<file path="src/rtl/blk_b639ac_if.sv">
// Register file access bundle: two read ports, one write port.
// Master drives addresses and write data, slave returns read data.
interface blk_b639ac_if #(
    parameter int DATA_W = 32,
    parameter int ADDR_W = 5
);
    logic [ADDR_W-1:0] Rna;
    logic [ADDR_W-1:0] Rnb;
    logic [ADDR_W-1:0] Wn;
    logic              a1;
    logic [DATA_W-1:0] Wd;
    logic [DATA_W-1:0] Qa;
    logic [DATA_W-1:0] Qb;

    modport master (
        output Rna, Rnb, Wn, a1, Wd,
        input  Qa, Qb
    );

    modport slave (
        input  Rna, Rnb, Wn, a1, Wd,
        output Qa, Qb
    );
endinterface

</file>
<file path="src/rtl/blk_b639ac.sv">
// MIPS-style register file, 2 combinational reads, 1 clocked write.
// Register 0 has no storage and always reads as zero.
module blk_b639ac #(
    parameter int DATA_W = 32,
    parameter int ADDR_W = 5
) (
    input logic          clk,
    input logic          Reset,
    blk_b639ac_if.slave  bus
);
    localparam int DEPTH = 1 << ADDR_W;

    logic [DATA_W-1:0] regs [1:DEPTH-1];
    logic              we;

    // Only a clean 1 on a1 writes; register 0 writes are dropped.
    always_comb begin
        we = 1'b0;
        if ((bus.a1 == 1'b1) && (bus.Wn != '0))
            we = 1'b1;
    end

    // Storage: async clear on Reset low, else load on write.
    always_ff @(posedge clk or negedge Reset) begin
        if (!Reset) begin
            for (int i = 1; i < DEPTH; i++)
                regs[i] <= '0;
        end else if (we) begin
            regs[bus.Wn] <= bus.Wd;
        end
    end

    // Combinational reads, no bypass from the write port.
    always_comb begin
        bus.Qa = '0;
        bus.Qb = '0;
        if (bus.Rna != '0)
            bus.Qa = regs[bus.Rna];
        if (bus.Rnb != '0)
            bus.Qb = regs[bus.Rnb];
    end
endmodule

</file>
<file path="src/flat_wrapper.sv">
// flat-port wrapper written by rule: the top's interface ports become plain ports
module blk_b639ac_flat 
#(
    parameter int DATA_W = 32,
    parameter int ADDR_W = 5
)
  (clk, Reset, bus_Rna, bus_Rnb, bus_Wn, bus_a1, bus_Wd, bus_Qa, bus_Qb);
  blk_b639ac_if #(.DATA_W(DATA_W), .ADDR_W(ADDR_W)) bus_i ();
  input logic clk;
  input logic Reset;
  input wire logic [$bits(bus_i.Rna)-1:0] bus_Rna;
  input wire logic [$bits(bus_i.Rnb)-1:0] bus_Rnb;
  input wire logic [$bits(bus_i.Wn)-1:0] bus_Wn;
  input wire logic [$bits(bus_i.a1)-1:0] bus_a1;
  input wire logic [$bits(bus_i.Wd)-1:0] bus_Wd;
  output wire logic [$bits(bus_i.Qa)-1:0] bus_Qa;
  output wire logic [$bits(bus_i.Qb)-1:0] bus_Qb;
  assign bus_i.Rna = bus_Rna;
  assign bus_i.Rnb = bus_Rnb;
  assign bus_i.Wn = bus_Wn;
  assign bus_i.a1 = bus_a1;
  assign bus_i.Wd = bus_Wd;
  assign bus_Qa = bus_i.Qa;
  assign bus_Qb = bus_i.Qb;
  blk_b639ac #(.DATA_W(DATA_W), .ADDR_W(ADDR_W)) u_core (.clk(clk), .Reset(Reset), .bus(bus_i));
endmodule
</file>
<file path="config.mk">
export PLATFORM = asap7
export DESIGN_NAME = blk_b639ac_flat
export DESIGN_NICKNAME = d
export VERILOG_FILES = /design/src/rtl/blk_b639ac_if.sv /design/src/rtl/blk_b639ac.sv /design/src/flat_wrapper.sv
export SDC_FILE = /design/constraint.sdc
export NUM_CORES = 2
export LEC_CHECK = 0
export ABC_CLOCK_PERIOD_IN_PS = 380
export BUFFER_PORTS_ARGS = -buffer_cell BUFx2_ASAP7_75t_R
export CAP_MARGIN = 20
export CORE_ASPECT_RATIO = 0.5
export CORE_MARGIN = 1.5
export CORE_UTILIZATION = 58
export CORNER = WC
export DETAILED_ROUTE_END_ITERATION = 12
export PLACE_DENSITY_LB_ADDON = 0.2
export SLEW_MARGIN = 20
export SYNTH_ARGS = -nofsm -noshare
export SYNTH_HDL_FRONTEND = slang
export SYNTH_SLANG_ARGS = --single-unit
</file>
<file path="constraint.sdc">
# times in ps, capacitances in fF
create_clock -name clk -period 380 [get_ports clk]
set_input_delay 57 -clock clk [delete_from_list [all_inputs] [get_ports clk]]
set_output_delay 57 -clock clk [all_outputs]
set_load 1 [all_outputs]
</file>
<file path="asap7_excerpts/config.mk">
# Some lines of asap7/config.mk
# A value set with ?= is a default, which the design's own settings replace.
export DONT_USE_CELLS          = *x1p*_ASAP7* *xp*_ASAP7*
export DONT_USE_CELLS          += SDF* ICG*
export IO_PLACER_H             ?= M4
export IO_PLACER_V             ?= M5
export PLACE_DENSITY ?= 0.60
export MIN_ROUTING_LAYER       ?= M2
export MIN_CLK_ROUTING_LAYER   ?= M4
export MAX_ROUTING_LAYER       ?= M7
</file>
<file path="asap7_excerpts/tech.lef">
# Some lines of asap7/lef/asap7_tech_1x_201209.lef
LAYER M1
  TYPE ROUTING ;
  DIRECTION VERTICAL ;
  PITCH 0.036 ;
  WIDTH 0.018 ;
END M1
LAYER M2
  TYPE ROUTING ;
  DIRECTION HORIZONTAL ;
  WIDTH 0.018 ;
  PITCH 0.045 0.036 ;
END M2
LAYER M3
  TYPE ROUTING ;
  DIRECTION VERTICAL ;
  PITCH 0.036 ;
  WIDTH 0.018 ;
END M3
LAYER M4
  TYPE ROUTING ;
  DIRECTION HORIZONTAL ;
  PITCH 0.048 ;
  WIDTH 0.024 ;
END M4
LAYER M5
  TYPE ROUTING ;
  DIRECTION VERTICAL ;
  PITCH 0.048 ;
  WIDTH 0.024 ;
END M5
LAYER M6
  TYPE ROUTING ;
  DIRECTION HORIZONTAL ;
  PITCH 0.064 ;
  WIDTH 0.032 ;
END M6
LAYER M7
  TYPE ROUTING ;
  DIRECTION VERTICAL ;
  PITCH 0.064 ;
  WIDTH 0.032 ;
  TYPE ROUTING ;
  DIRECTION VERTICAL ;
END M7
# Some lines of asap7/lef/asap7sc7p5t_28_R_1x_220121a.lef
SITE asap7sc7p5t
  CLASS CORE ;
  SIZE 0.054 BY 0.270 ;
END asap7sc7p5t
</file>
<file path="asap7_excerpts/setRC.tcl">
# Some lines of asap7/setRC.tcl
# kohm/um and fF/um, for estimates until the routed wires are extracted.
set_layer_rc -layer M2 -resistance 4.62311E-02 -capacitance 1.84542E-01
set_layer_rc -layer M3 -resistance 3.63251E-02 -capacitance 1.53955E-01
set_layer_rc -layer M4 -resistance 2.03083E-02 -capacitance 1.89434E-01
set_layer_rc -layer M5 -resistance 1.93005E-02 -capacitance 1.71593E-01
set_layer_rc -layer M6 -resistance 1.18619E-02 -capacitance 1.76146E-01
set_layer_rc -layer M7 -resistance 1.25311E-02 -capacitance 1.47030E-01
set_wire_rc -signal -resistance 3.23151E-02 -capacitance 1.73323E-01
set_wire_rc -clock -resistance 5.13971E-02 -capacitance 1.44549E-01
</file>
<file path="asap7_excerpts/cells.lib">
/* Excerpt of the cell library that the flow read, with its values unchanged. It holds, for a
   selection of cell families, the type with the most total area after synthesis. Some cells of the
   worst setup path after layout are included. Delay tables are given for some arcs of that path.
   Further tables are examples, with their first few index points only. All files have the units and
   conditions of the first. Other cells, attributes and tables are omitted. */
/* asap7/lib/NLDM/asap7sc7p5t_AO_RVT_SS_nldm_211120.lib.gz */
library (asap7sc7p5t_AO_RVT_SS_nldm_211120) {
  delay_model : table_lookup;
  capacitive_load_unit (1,ff);
  leakage_power_unit : "1pW";
  time_unit : "1ps";
  voltage_unit : "1V";
  nom_temperature : 100;
  nom_voltage : 0.63;
  operating_conditions (PVT_0P63V_100C) {
    process : 1;
    temperature : 100;
    voltage : 0.63;
  }
  cell (AO21x1_ASAP7_75t_R) {
    area : 0.08748;
    leakage_power () {
      value : 1595.57;
    }
    pin (Y) {
      direction : output;
      function : "(A1 * A2) + (B)";
      max_capacitance : 46.08;
    }
    pin (A1) {
      direction : input;
      capacitance : 0.514506;
    }
    pin (A2) {
      direction : input;
      capacitance : 0.528252;
    }
    pin (B) {
      direction : input;
      capacitance : 0.529141;
    }
  }
}
/* asap7/lib/NLDM/asap7sc7p5t_INVBUF_RVT_SS_nldm_220122.lib.gz */
library (asap7sc7p5t_INVBUF_RVT_SS_nldm_211120) {
  lu_table_template (delay_template_7x7_x1) {
    variable_1 : input_net_transition;
    variable_2 : total_output_net_capacitance;
  }
  cell (BUFx3_ASAP7_75t_R) {
    area : 0.08748;
    pin (Y) {
      direction : output;
      function : "A";
      max_capacitance : 92.16;
      timing () {
        related_pin : "A";
        timing_sense : positive_unate;
        timing_type : combinational;
        cell_rise (delay_template_7x7_x1) {
          index_1 ("5, 10, 20, 40, 80, 160, 320");
          index_2 ("1.44, 2.88, 5.76, 11.52, 23.04, 46.08, 92.16");
          values ( \
            "21.6123, 25.3873, 32.0785, 44.7256, 69.5331, 118.873, 217.384", \
            "23.3848, 27.1437, 33.8478, 46.5008, 71.3093, 120.657, 219.173", \
            "27.1431, 30.8771, 37.5719, 50.2205, 75.0318, 124.384, 222.905", \
            "33.8486, 37.6256, 44.2903, 56.9299, 81.7746, 131.14, 229.669", \
            "43.5504, 47.4832, 54.324, 67.0602, 91.8163, 141.166, 239.709", \
            "57.0291, 61.3566, 68.4197, 81.1013, 105.991, 155.123, 253.688", \
            "75.1665, 80.082, 87.7301, 100.672, 125.284, 174.562, 273.628" \
          );
        }
      }
    }
    pin (A) {
      direction : input;
      capacitance : 0.587707;
    }
  }
}
/* asap7/lib/NLDM/asap7sc7p5t_OA_RVT_SS_nldm_211120.lib.gz */
library (asap7sc7p5t_OA_RVT_SS_nldm_211120) {
  cell (OA211x2_ASAP7_75t_R) {
    area : 0.11664;
    leakage_power () {
      value : 2244.72;
    }
    pin (Y) {
      direction : output;
      function : "(A1 * B * C) + (A2 * B * C)";
      max_capacitance : 92.16;
    }
    pin (A1) {
      direction : input;
      capacitance : 0.452518;
    }
    pin (A2) {
      direction : input;
      capacitance : 0.481403;
    }
    pin (B) {
      direction : input;
      capacitance : 0.364942;
    }
    pin (C) {
      direction : input;
      capacitance : 0.375156;
    }
  }
}
/* asap7/lib/NLDM/asap7sc7p5t_SEQ_RVT_SS_nldm_220123.lib */
library (asap7sc7p5t_SEQ_RVT_SS_nldm_220123) {
  lu_table_template (delay_template_7x7) {
    variable_1 : input_net_transition;
    variable_2 : total_output_net_capacitance;
  }
  power_lut_template (passive_power_template_7x1) {
    variable_1 : input_transition_time;
  }
  cell (DFFASRHQNx1_ASAP7_75t_R) {
    area : 0.37908;
    leakage_power () {
      value : 4004.39;
    }
    pin (QN) {
      direction : output;
      function : "IQN";
      max_capacitance : 46.08;
      timing () {
        related_pin : "CLK";
        timing_sense : non_unate;
        timing_type : rising_edge;
        cell_fall (delay_template_7x7) {
          index_1 ("5, 10, 20, 40, 80, 160, 320");
          index_2 ("0.72, 1.44, 2.88, 5.76, 11.52, 23.04, 46.08");
          values ( \
            "80.3453, 89.6984, 103.894, 124.444, 157.11, 215.258, 327.35", \
            "82.1774, 91.5516, 105.75, 126.286, 158.988, 217.08, 329.112", \
            "85.879, 95.2297, 109.433, 129.978, 162.66, 220.817, 332.963", \
            "92.7843, 102.134, 116.347, 136.878, 169.595, 227.733, 339.94", \
            "103.8, 113.186, 127.4, 147.952, 180.674, 238.76, 350.848", \
            "119.48, 128.851, 143.06, 163.615, 196.357, 254.443, 366.515", \
            "141.763, 151.05, 165.217, 185.76, 218.484, 276.574, 388.898" \
          );
        }
      }
    }
    pin (CLK) {
      direction : input;
      capacitance : 0.433982;
      internal_power () {
        when : "(!D * !RESETN * !SETN * !QN)";
        rise_power (passive_power_template_7x1) {
          index_1 ("5, 10");
          values ( \
            "0.212268, 0.210696" \
          );
        }
      }
    }
    pin (D) {
      direction : input;
      capacitance : 0.527811;
    }
    pin (RESETN) {
      direction : input;
      capacitance : 0.704025;
    }
    pin (SETN) {
      direction : input;
      capacitance : 1.02641;
    }
    ff (IQN,IQNN) {
      clear : "!SETN";
      clocked_on : "CLK";
      next_state : "!D";
      preset : "!RESETN";
    }
  }
}
/* asap7/lib/NLDM/asap7sc7p5t_SIMPLE_RVT_SS_nldm_211120.lib.gz */
library (asap7sc7p5t_SIMPLE_RVT_SS_nldm_211120) {
  cell (NOR2x1_ASAP7_75t_R) {
    area : 0.08748;
    leakage_power () {
      value : 1352.53;
    }
    pin (Y) {
      direction : output;
      function : "(!A * !B)";
      max_capacitance : 46.08;
    }
    pin (A) {
      direction : input;
      capacitance : 0.940205;
    }
    pin (B) {
      direction : input;
      capacitance : 0.955654;
    }
  }
}
</file>
---- Word level (Yosys, flattened, before mapping) ----
Index checks and enable logic that the tools add are counted.
W data, S select, Z words.
cells by class
  magnitude comparators ................... 4
  reduce and logical (&&, ||, !) cells .... 5
  muxes and demuxes ....................... 12
  bitwise gates (word level) .............. 3
operator list
  operator              count
  $bwmux W992           1
  $bmux W32 S5          2
  $mux W32              7
  $demux W32 S5         1
  $ge A6 B6 Y1 const B  3
  $not A5 Y6            3
  $reduce_bool A5 Y1    3
  $lt A6 B1 Y1 const B  1
  $logic_and A1 B1 Y1   2
  $mux W1               1
word-level totals
  input bits .............................. 50
  flip-flop bits (word level) ............. 992
  output and inout bits ................... 64
  word-level logic and storage cells ...... 55

---- Depth between registers and ports, before layout ----
  word-level depth ........................ 6
  gate-level depth with buffers ........... 9
  depth with buffers taken out ............ 5

---- Least setup slack after synthesis ----
No wires, ideal clock.
  path type ............................... input -> output
  start ................................... input port bus_Rnb[1]
  end ..................................... output port bus_Qb[12]
  path buffers ............................ 3
  data required time ...................... 323.0 ps
  setup slack ............................. -32.2 ps
  cell stages on the path ................. 8
  arrival time ............................ 355.2 ps
  path through ............................ BUFx3 INVx1 AND2x2 BUFx2 BUFx2 AOI211x1 AOI221x1 AO31x2
on the way
  word-level cells in the longest chain between the ends .. 5
  elaborated cells on any way between the ends .. 6
  those cells by class .................... 4 x mux; 1 x bitwise; 1 x reduce/logical
RTL lines
  element                                       RTL line            source
  start, declared                               flat_wrapper.sv:12  input wire logic [$bits(bus_i.Rnb)-1:0] bus_Rnb;
  $not A5 Y6 (not written as such)              blk_b639ac.sv:40    bus.Qb = regs[bus.Rnb];
  $bmux W32 S5                                  blk_b639ac.sv:40
  $mux W32 (not written as such) (2 in series)  blk_b639ac.sv:40
  $mux W32 *                                    blk_b639ac.sv:39    if (bus.Rnb != '0)
  end, declared                                 flat_wrapper.sv:17  output wire logic [$bits(bus_i.Qb)-1:0] bus_Qb;
Mark *: on every way between the ends. The rest lies on a longest branch, timed or not. The select of a mux whose other input is x is not followed.

---- Worst setup path after layout ----
  start ................................... register u_core.regs[713] (netlist bit)
  end ..................................... output port bus_Qb[9]
on the way
  word-level cells in the longest chain between the ends .. 4
RTL lines
  element                                       RTL line          source
  start, declared                               blk_b639ac.sv:13  logic [DATA_W-1:0] regs [1:DEPTH-1];
  start signal, assigned by index               blk_b639ac.sv:29  regs[bus.Wn] <= bus.Wd;
  $bmux W32 S5                                  blk_b639ac.sv:40
  $mux W32 (not written as such) (2 in series)  blk_b639ac.sv:40
  $mux W32                                      blk_b639ac.sv:39
Every way passes these cells. The select of a mux whose other input is x is not followed.

---- The excerpt's cells in the synthesized netlist ----
cells by type
  cell              count  area (sq um)
  DFFASRHQNx1       992    376.047
  AO21x1            1172   102.527
  NOR2x1            1022   89.405
  OA211x2           748    87.247
  BUFx3             204    17.846
  other types (22)  2717   250.718
  all cells         6855   923.789

---- Cell delays on the worst setup path of the routed design ----
Loads are pin plus wire capacitance. Wire resistance can move a delay away from a plain table lookup.
launch
  path type ............................... register -> output
  clock arrival at the launching flip-flop .. 131.7 ps
arcs
  cell         arc      transitions  wire delay to the input (ps)  slew at the input (ps)  fanout  load capacitance (fF)  arc delay (ps)  arrival at the output (ps)
  DFFASRHQNx1  CLK->QN  rise->fall   0.0                           25.2                    3       2.01                   102.6           234.3
  AND2x2       B->Y     fall->fall   0.2                           51.7                    1       0.58                   41.3            275.8
  AO21x1       B->Y     fall->fall   0.0                           12.1                    1       0.88                   34.0            309.8
  OA221x2      A1->Y    fall->fall   0.1                           17.4                    1       1.47                   56.6            366.5
  AOI221x1     B2->Y    fall->rise   0.2                           21.4                    1       1.88                   34.9            401.7
  AO31x2       B->Y     rise->rise   0.5                           62.4                    1       4.38                   63.4            465.6
  BUFx3        A->Y     rise->rise   1.0                           42.4                    1       1.61                   34.8            501.4
end of the path
  arrival time ............................ 501.6 ps
  data required time ...................... 323.0 ps
  setup slack ............................. -178.6 ps

==> results.md <==
Synth:
- The synthesized netlist contains 27 unique library cells.
- The gate count after technology mapping is 6855.
- The commonest cells after synthesis are AO21x1_ASAP7_75t_R (1172), NOR2x1_ASAP7_75t_R (1022), DFFASRHQNx1_ASAP7_75t_R (992).
- The register area share after synthesis is 40.7%.
- Among all flip-flop cells after synthesis, the most frequent one is DFFASRHQNx1_ASAP7_75t_R.
- The most common cell in the synthesized netlist is AO21x1_ASAP7_75t_R.
- Of the post-synthesis cell area, the dominant cell type holds about 40%.
- The share of flip-flops with an asynchronous set or reset after synthesis is 100%.
- After synthesis, the cell types taking the most area are DFFASRHQNx1_ASAP7_75t_R (41%), AO21x1_ASAP7_75t_R (11%), NOR2x1_ASAP7_75t_R (9.7%).
- After synthesis the netlist holds a flip-flop and latch count of approximately 1000.
- The cell area after technology mapping is 924 um2.
- Summed over all instances, the cell type with the most area after synthesis is DFFASRHQNx1_ASAP7_75t_R.
- The average cell area after synthesis is 0.135 um2.
- The number of synthesis warnings is 1.

Layout:
- The number of flip-flops under the largest register name is 992.
- The largest registers in the layout are u_core.regs: 992 flops.
- For this run, the share of the core covered by cells in the final layout is about 68%.
- The area growth from synthesis to layout is 16.5%.
- The register with the highest flop count is u_core.regs.
- Of the cells placed in the final design, the portion with a size suffix greater than 1 is 31.4%.
- The number of antenna diodes is 0.
- The layout has 8455 filler cells.
- Summing all multi-input logic gate instances after layout gives 468 um2.
- The sequential cells in the finished layout cover a total of 376 um2.
- The number of nets in the finished design is 8656.
- After routing the design area is approximately 0.0011 mm2.

Critical path:
- The category of the most critical setup path is flop to output pin.
- The number of cells on the worst reg-to-reg path is 5.
- The data required time of the critical path is roughly 320 ps.
- The type of element launching the critical path is a flop.
- The launch point of the worst path is u_core.regs[713].
- The worst flop-to-flop path endpoint is u_core.regs[706].
- The worst register-to-register path begins at u_core.regs[706].
- For flop-to-flop paths, the worst setup slack is ~120 ps.
- Data on the critical path arrives at its endpoint at 502 ps.
- Following the worst setup path forward leads to its endpoint at bus_Qb[9].
- STA classifies the critical path endpoint as an output pin.
- Of all nets on the critical path, the largest fanout is 3.

GRT:
- Global routing used 16.8% of the available tracks across all layers.
- The total overflow left after global routing is 0.
- The first-pass GRT wire length is about 39 mm.
- Entering global routing, the biggest net connects 52 pins.
- The number of global-route vias before repair came to 63205.

CTS:
- Counting the buffers created by CTS gives 51.
- The root buffer cell is BUFx16f_ASAP7_75t_R.
- TritonCTS built the clock tree.
- The clock passes through at most 3 buffers.
- After clock tree synthesis, the clock-pin slew on the worst setup and hold paths is 25 ps.
- The later pin in the worst-skew pair is clocked with a latency of 131 ps.
- The tree built by TritonCTS fans out to 992 sinks.
- The number of H-tree levels is 2.

Pwr:
- The analysis attributes to cell leakage a power of between 10000 and 15000 nW.
- In this run the power density over the cells is 8000 mW/mm2.
- VDD sags by at most 5060 uV.
- The post-layout total power is 0.00861 W.

Timing:
- Derived from the worst setup path, the maximum achievable clock frequency is 1790 MHz.
- The time the worst path needs with I/O delays and setup is between 500 and 600 ps.
- The max-slew violation count is 0.
- The setup-violating endpoint count in the final report is 64.
- Across the routed clock network, the largest skew measured is 0 ps.
- The worst max-slew margin expressed relative to the limit is between 30% and 40%.
- The final-report hold violation count is 0.
- At the pin with the least slew margin, the transition time is 202 ps.
- In the finished design, the share of the clock period the worst path needs comes to 147%.
- Setup repair after global routing could not meet its margin everywhere.
- After layout, the worst setup slack is -179 ps.

Die:
- The height of the die is 31.2 um.
- For this configuration, the core starts out at a cell density of 58.4%.
- The core outline area is 0.00158 mm2.
- After floorplanning, the core was divided into 104 placement rows.
- The number of top-level pins is 114.
- From left edge to right edge, the die measures about 60 um.
- The floorplan step defined a die boundary enclosing 0.00186 mm2.

Placed design:
- The area of placed instances is 0.00104 mm2.
- Summed over all nets, the half-perimeter wirelength after detailed placement is 19.0 mm.
- During placement, the flow inserted port buffers numbering 113.
- The congestion estimate from routability-driven global placement came to slightly above 0.6.

Drt:
- The final wirelength is ~27 mm.
- The overall via count from detail_route is 74764.
- After detailed routing, the average wire length per cell comes to 2.99 um.
- The via density per instance is 8.34.
- The total iterations of the first detailed-routing run is 5.
- For this run, design rule violations remaining after detail routing come to 0.
- The number of DRC violations after detailed-routing iteration 0 is between 2000 and 2500.
- The number of antenna-violating nets in the routed design is 0.

Hold path:
- The tightest min-delay check is of the input pin to flop type.
- The worst hold path passes through 3 cells.

Run status:
- The final reports fail on negative setup slack.
- The run finished, with violations left.

Job:
- The tool flagged a number of max-cap violations equal to 0.
-- power breakdown --
| group | leakage [nW] | internal (W) | switching, W |
|---|---|---|---|
| logic | 7090 | 0.00166 | 0.00129 |
| clock network | 612 | 0.00124 | 0.000887 |
| registers | 2550 | 0.00300 | 0.000525 |
-- routing by layer --
metal,vias up,wire length (um),GRT usage (%)
M3,7417,12400,32.8
M7,-,0,0
M2,40885,8040,41.7
M4,508,5740,5.85
M6,0,11,0
M1,25944,-,-
M5,10,585,2.24
-- worst min-delay path by stage --
stage | from | endpoint | slack [ps]
final | bus_Wd[13] | u_core.regs[269] | 17
after global routing | bus_Wd[13] | u_core.regs[269] | 7
after CTS | bus_Wd[13] | u_core.regs[269] | 2
after detailed placement | Reset | u_core.regs[23] | 79
after global placement | Reset | u_core.regs[188] | 80
after floorplan | Reset | u_core.regs[0] | 29
-- metrics by stage --
stage	setup TNS (ps)	cells	hold slack (ps)	setup WS [ps]
floorplan	-1614	7846	28.8	-27.0
global placement	-22251	8780	80.3	-153
detailed placement	-23062	8780	79.1	-156
CTS	-11022	8941	1.63	-186
global route	-11257	8961	6.88	-195
finish	-10259	8961	16.6	-179
-- logic make-up (layout without fill, tap and decap cells) --
group,after synthesis,after routing,share of synthesized area (%)
DFF,992,992,40.7
buffers and inverters,1198,1999,8.68
AOI/OAI and AO/OA,2464,2464,29.5
other,1,992,0.00473
and+or+nand+nor,2200,2200,21.1
-- worst max-delay path: stages, from the launching register on --
cell,delay (ps)
DFFASRHQNx1_ASAP7_75t_R,103
AND2x2_ASAP7_75t_R,41
AO21x1_ASAP7_75t_R,34
OA221x2_ASAP7_75t_R,57
AOI221x1_ASAP7_75t_R,35
AO31x2_ASAP7_75t_R,63
BUFx3_ASAP7_75t_R,35
-- placed cells by master (no fill, tap or decap), types with 102 or more instances in the layout --
cell type | Yosys | final
INVx1_ASAP7_75t_R | 482 | 476
DFFASRHQNx1_ASAP7_75t_R | 992 | 992
BUFx3_ASAP7_75t_R | 204 | 189
NOR2x1_ASAP7_75t_R | 1022 | 1022
NAND2x1_ASAP7_75t_R | 784 | 784
OA21x2_ASAP7_75t_R | 200 | 200
BUFx2_ASAP7_75t_R | 457 | 885
AO21x1_ASAP7_75t_R | 1172 | 1172
TIEHIx1_ASAP7_75t_R | 1 | 992
BUFx6f_ASAP7_75t_R | 19 | 287
OA211x2_ASAP7_75t_R | 748 | 748
AND3x1_ASAP7_75t_R | 136 | 136
OR4x1_ASAP7_75t_R | 129 | 129
AND2x2_ASAP7_75t_R | 111 | 102
-- final cells by class --
cell class              count  share of cell area [%]
multi-input cells        4664                    43.5
clock inverters            19                   0.169
repair buffers           1420                    12.1
tie cells                 992                    4.03
flip-flops and latches    992                    34.9
well taps                 314                   0.851
clock buffers              75                    2.46
inverters                 485                    2.00
-- timing repair --
| action | in CTS | in global routing |
|---|---|---|
| pin swaps | 246 | 87 |
| endpoints found under the setup margin | 64 | 64 |
| setup buffers | 30 | 20 |
| resized for setup | 83 | 0 |
| endpoints found under the hold margin | 419 | 0 |
| hold buffers | 37 | 0 |
Power figures use the tool's default switching activity.
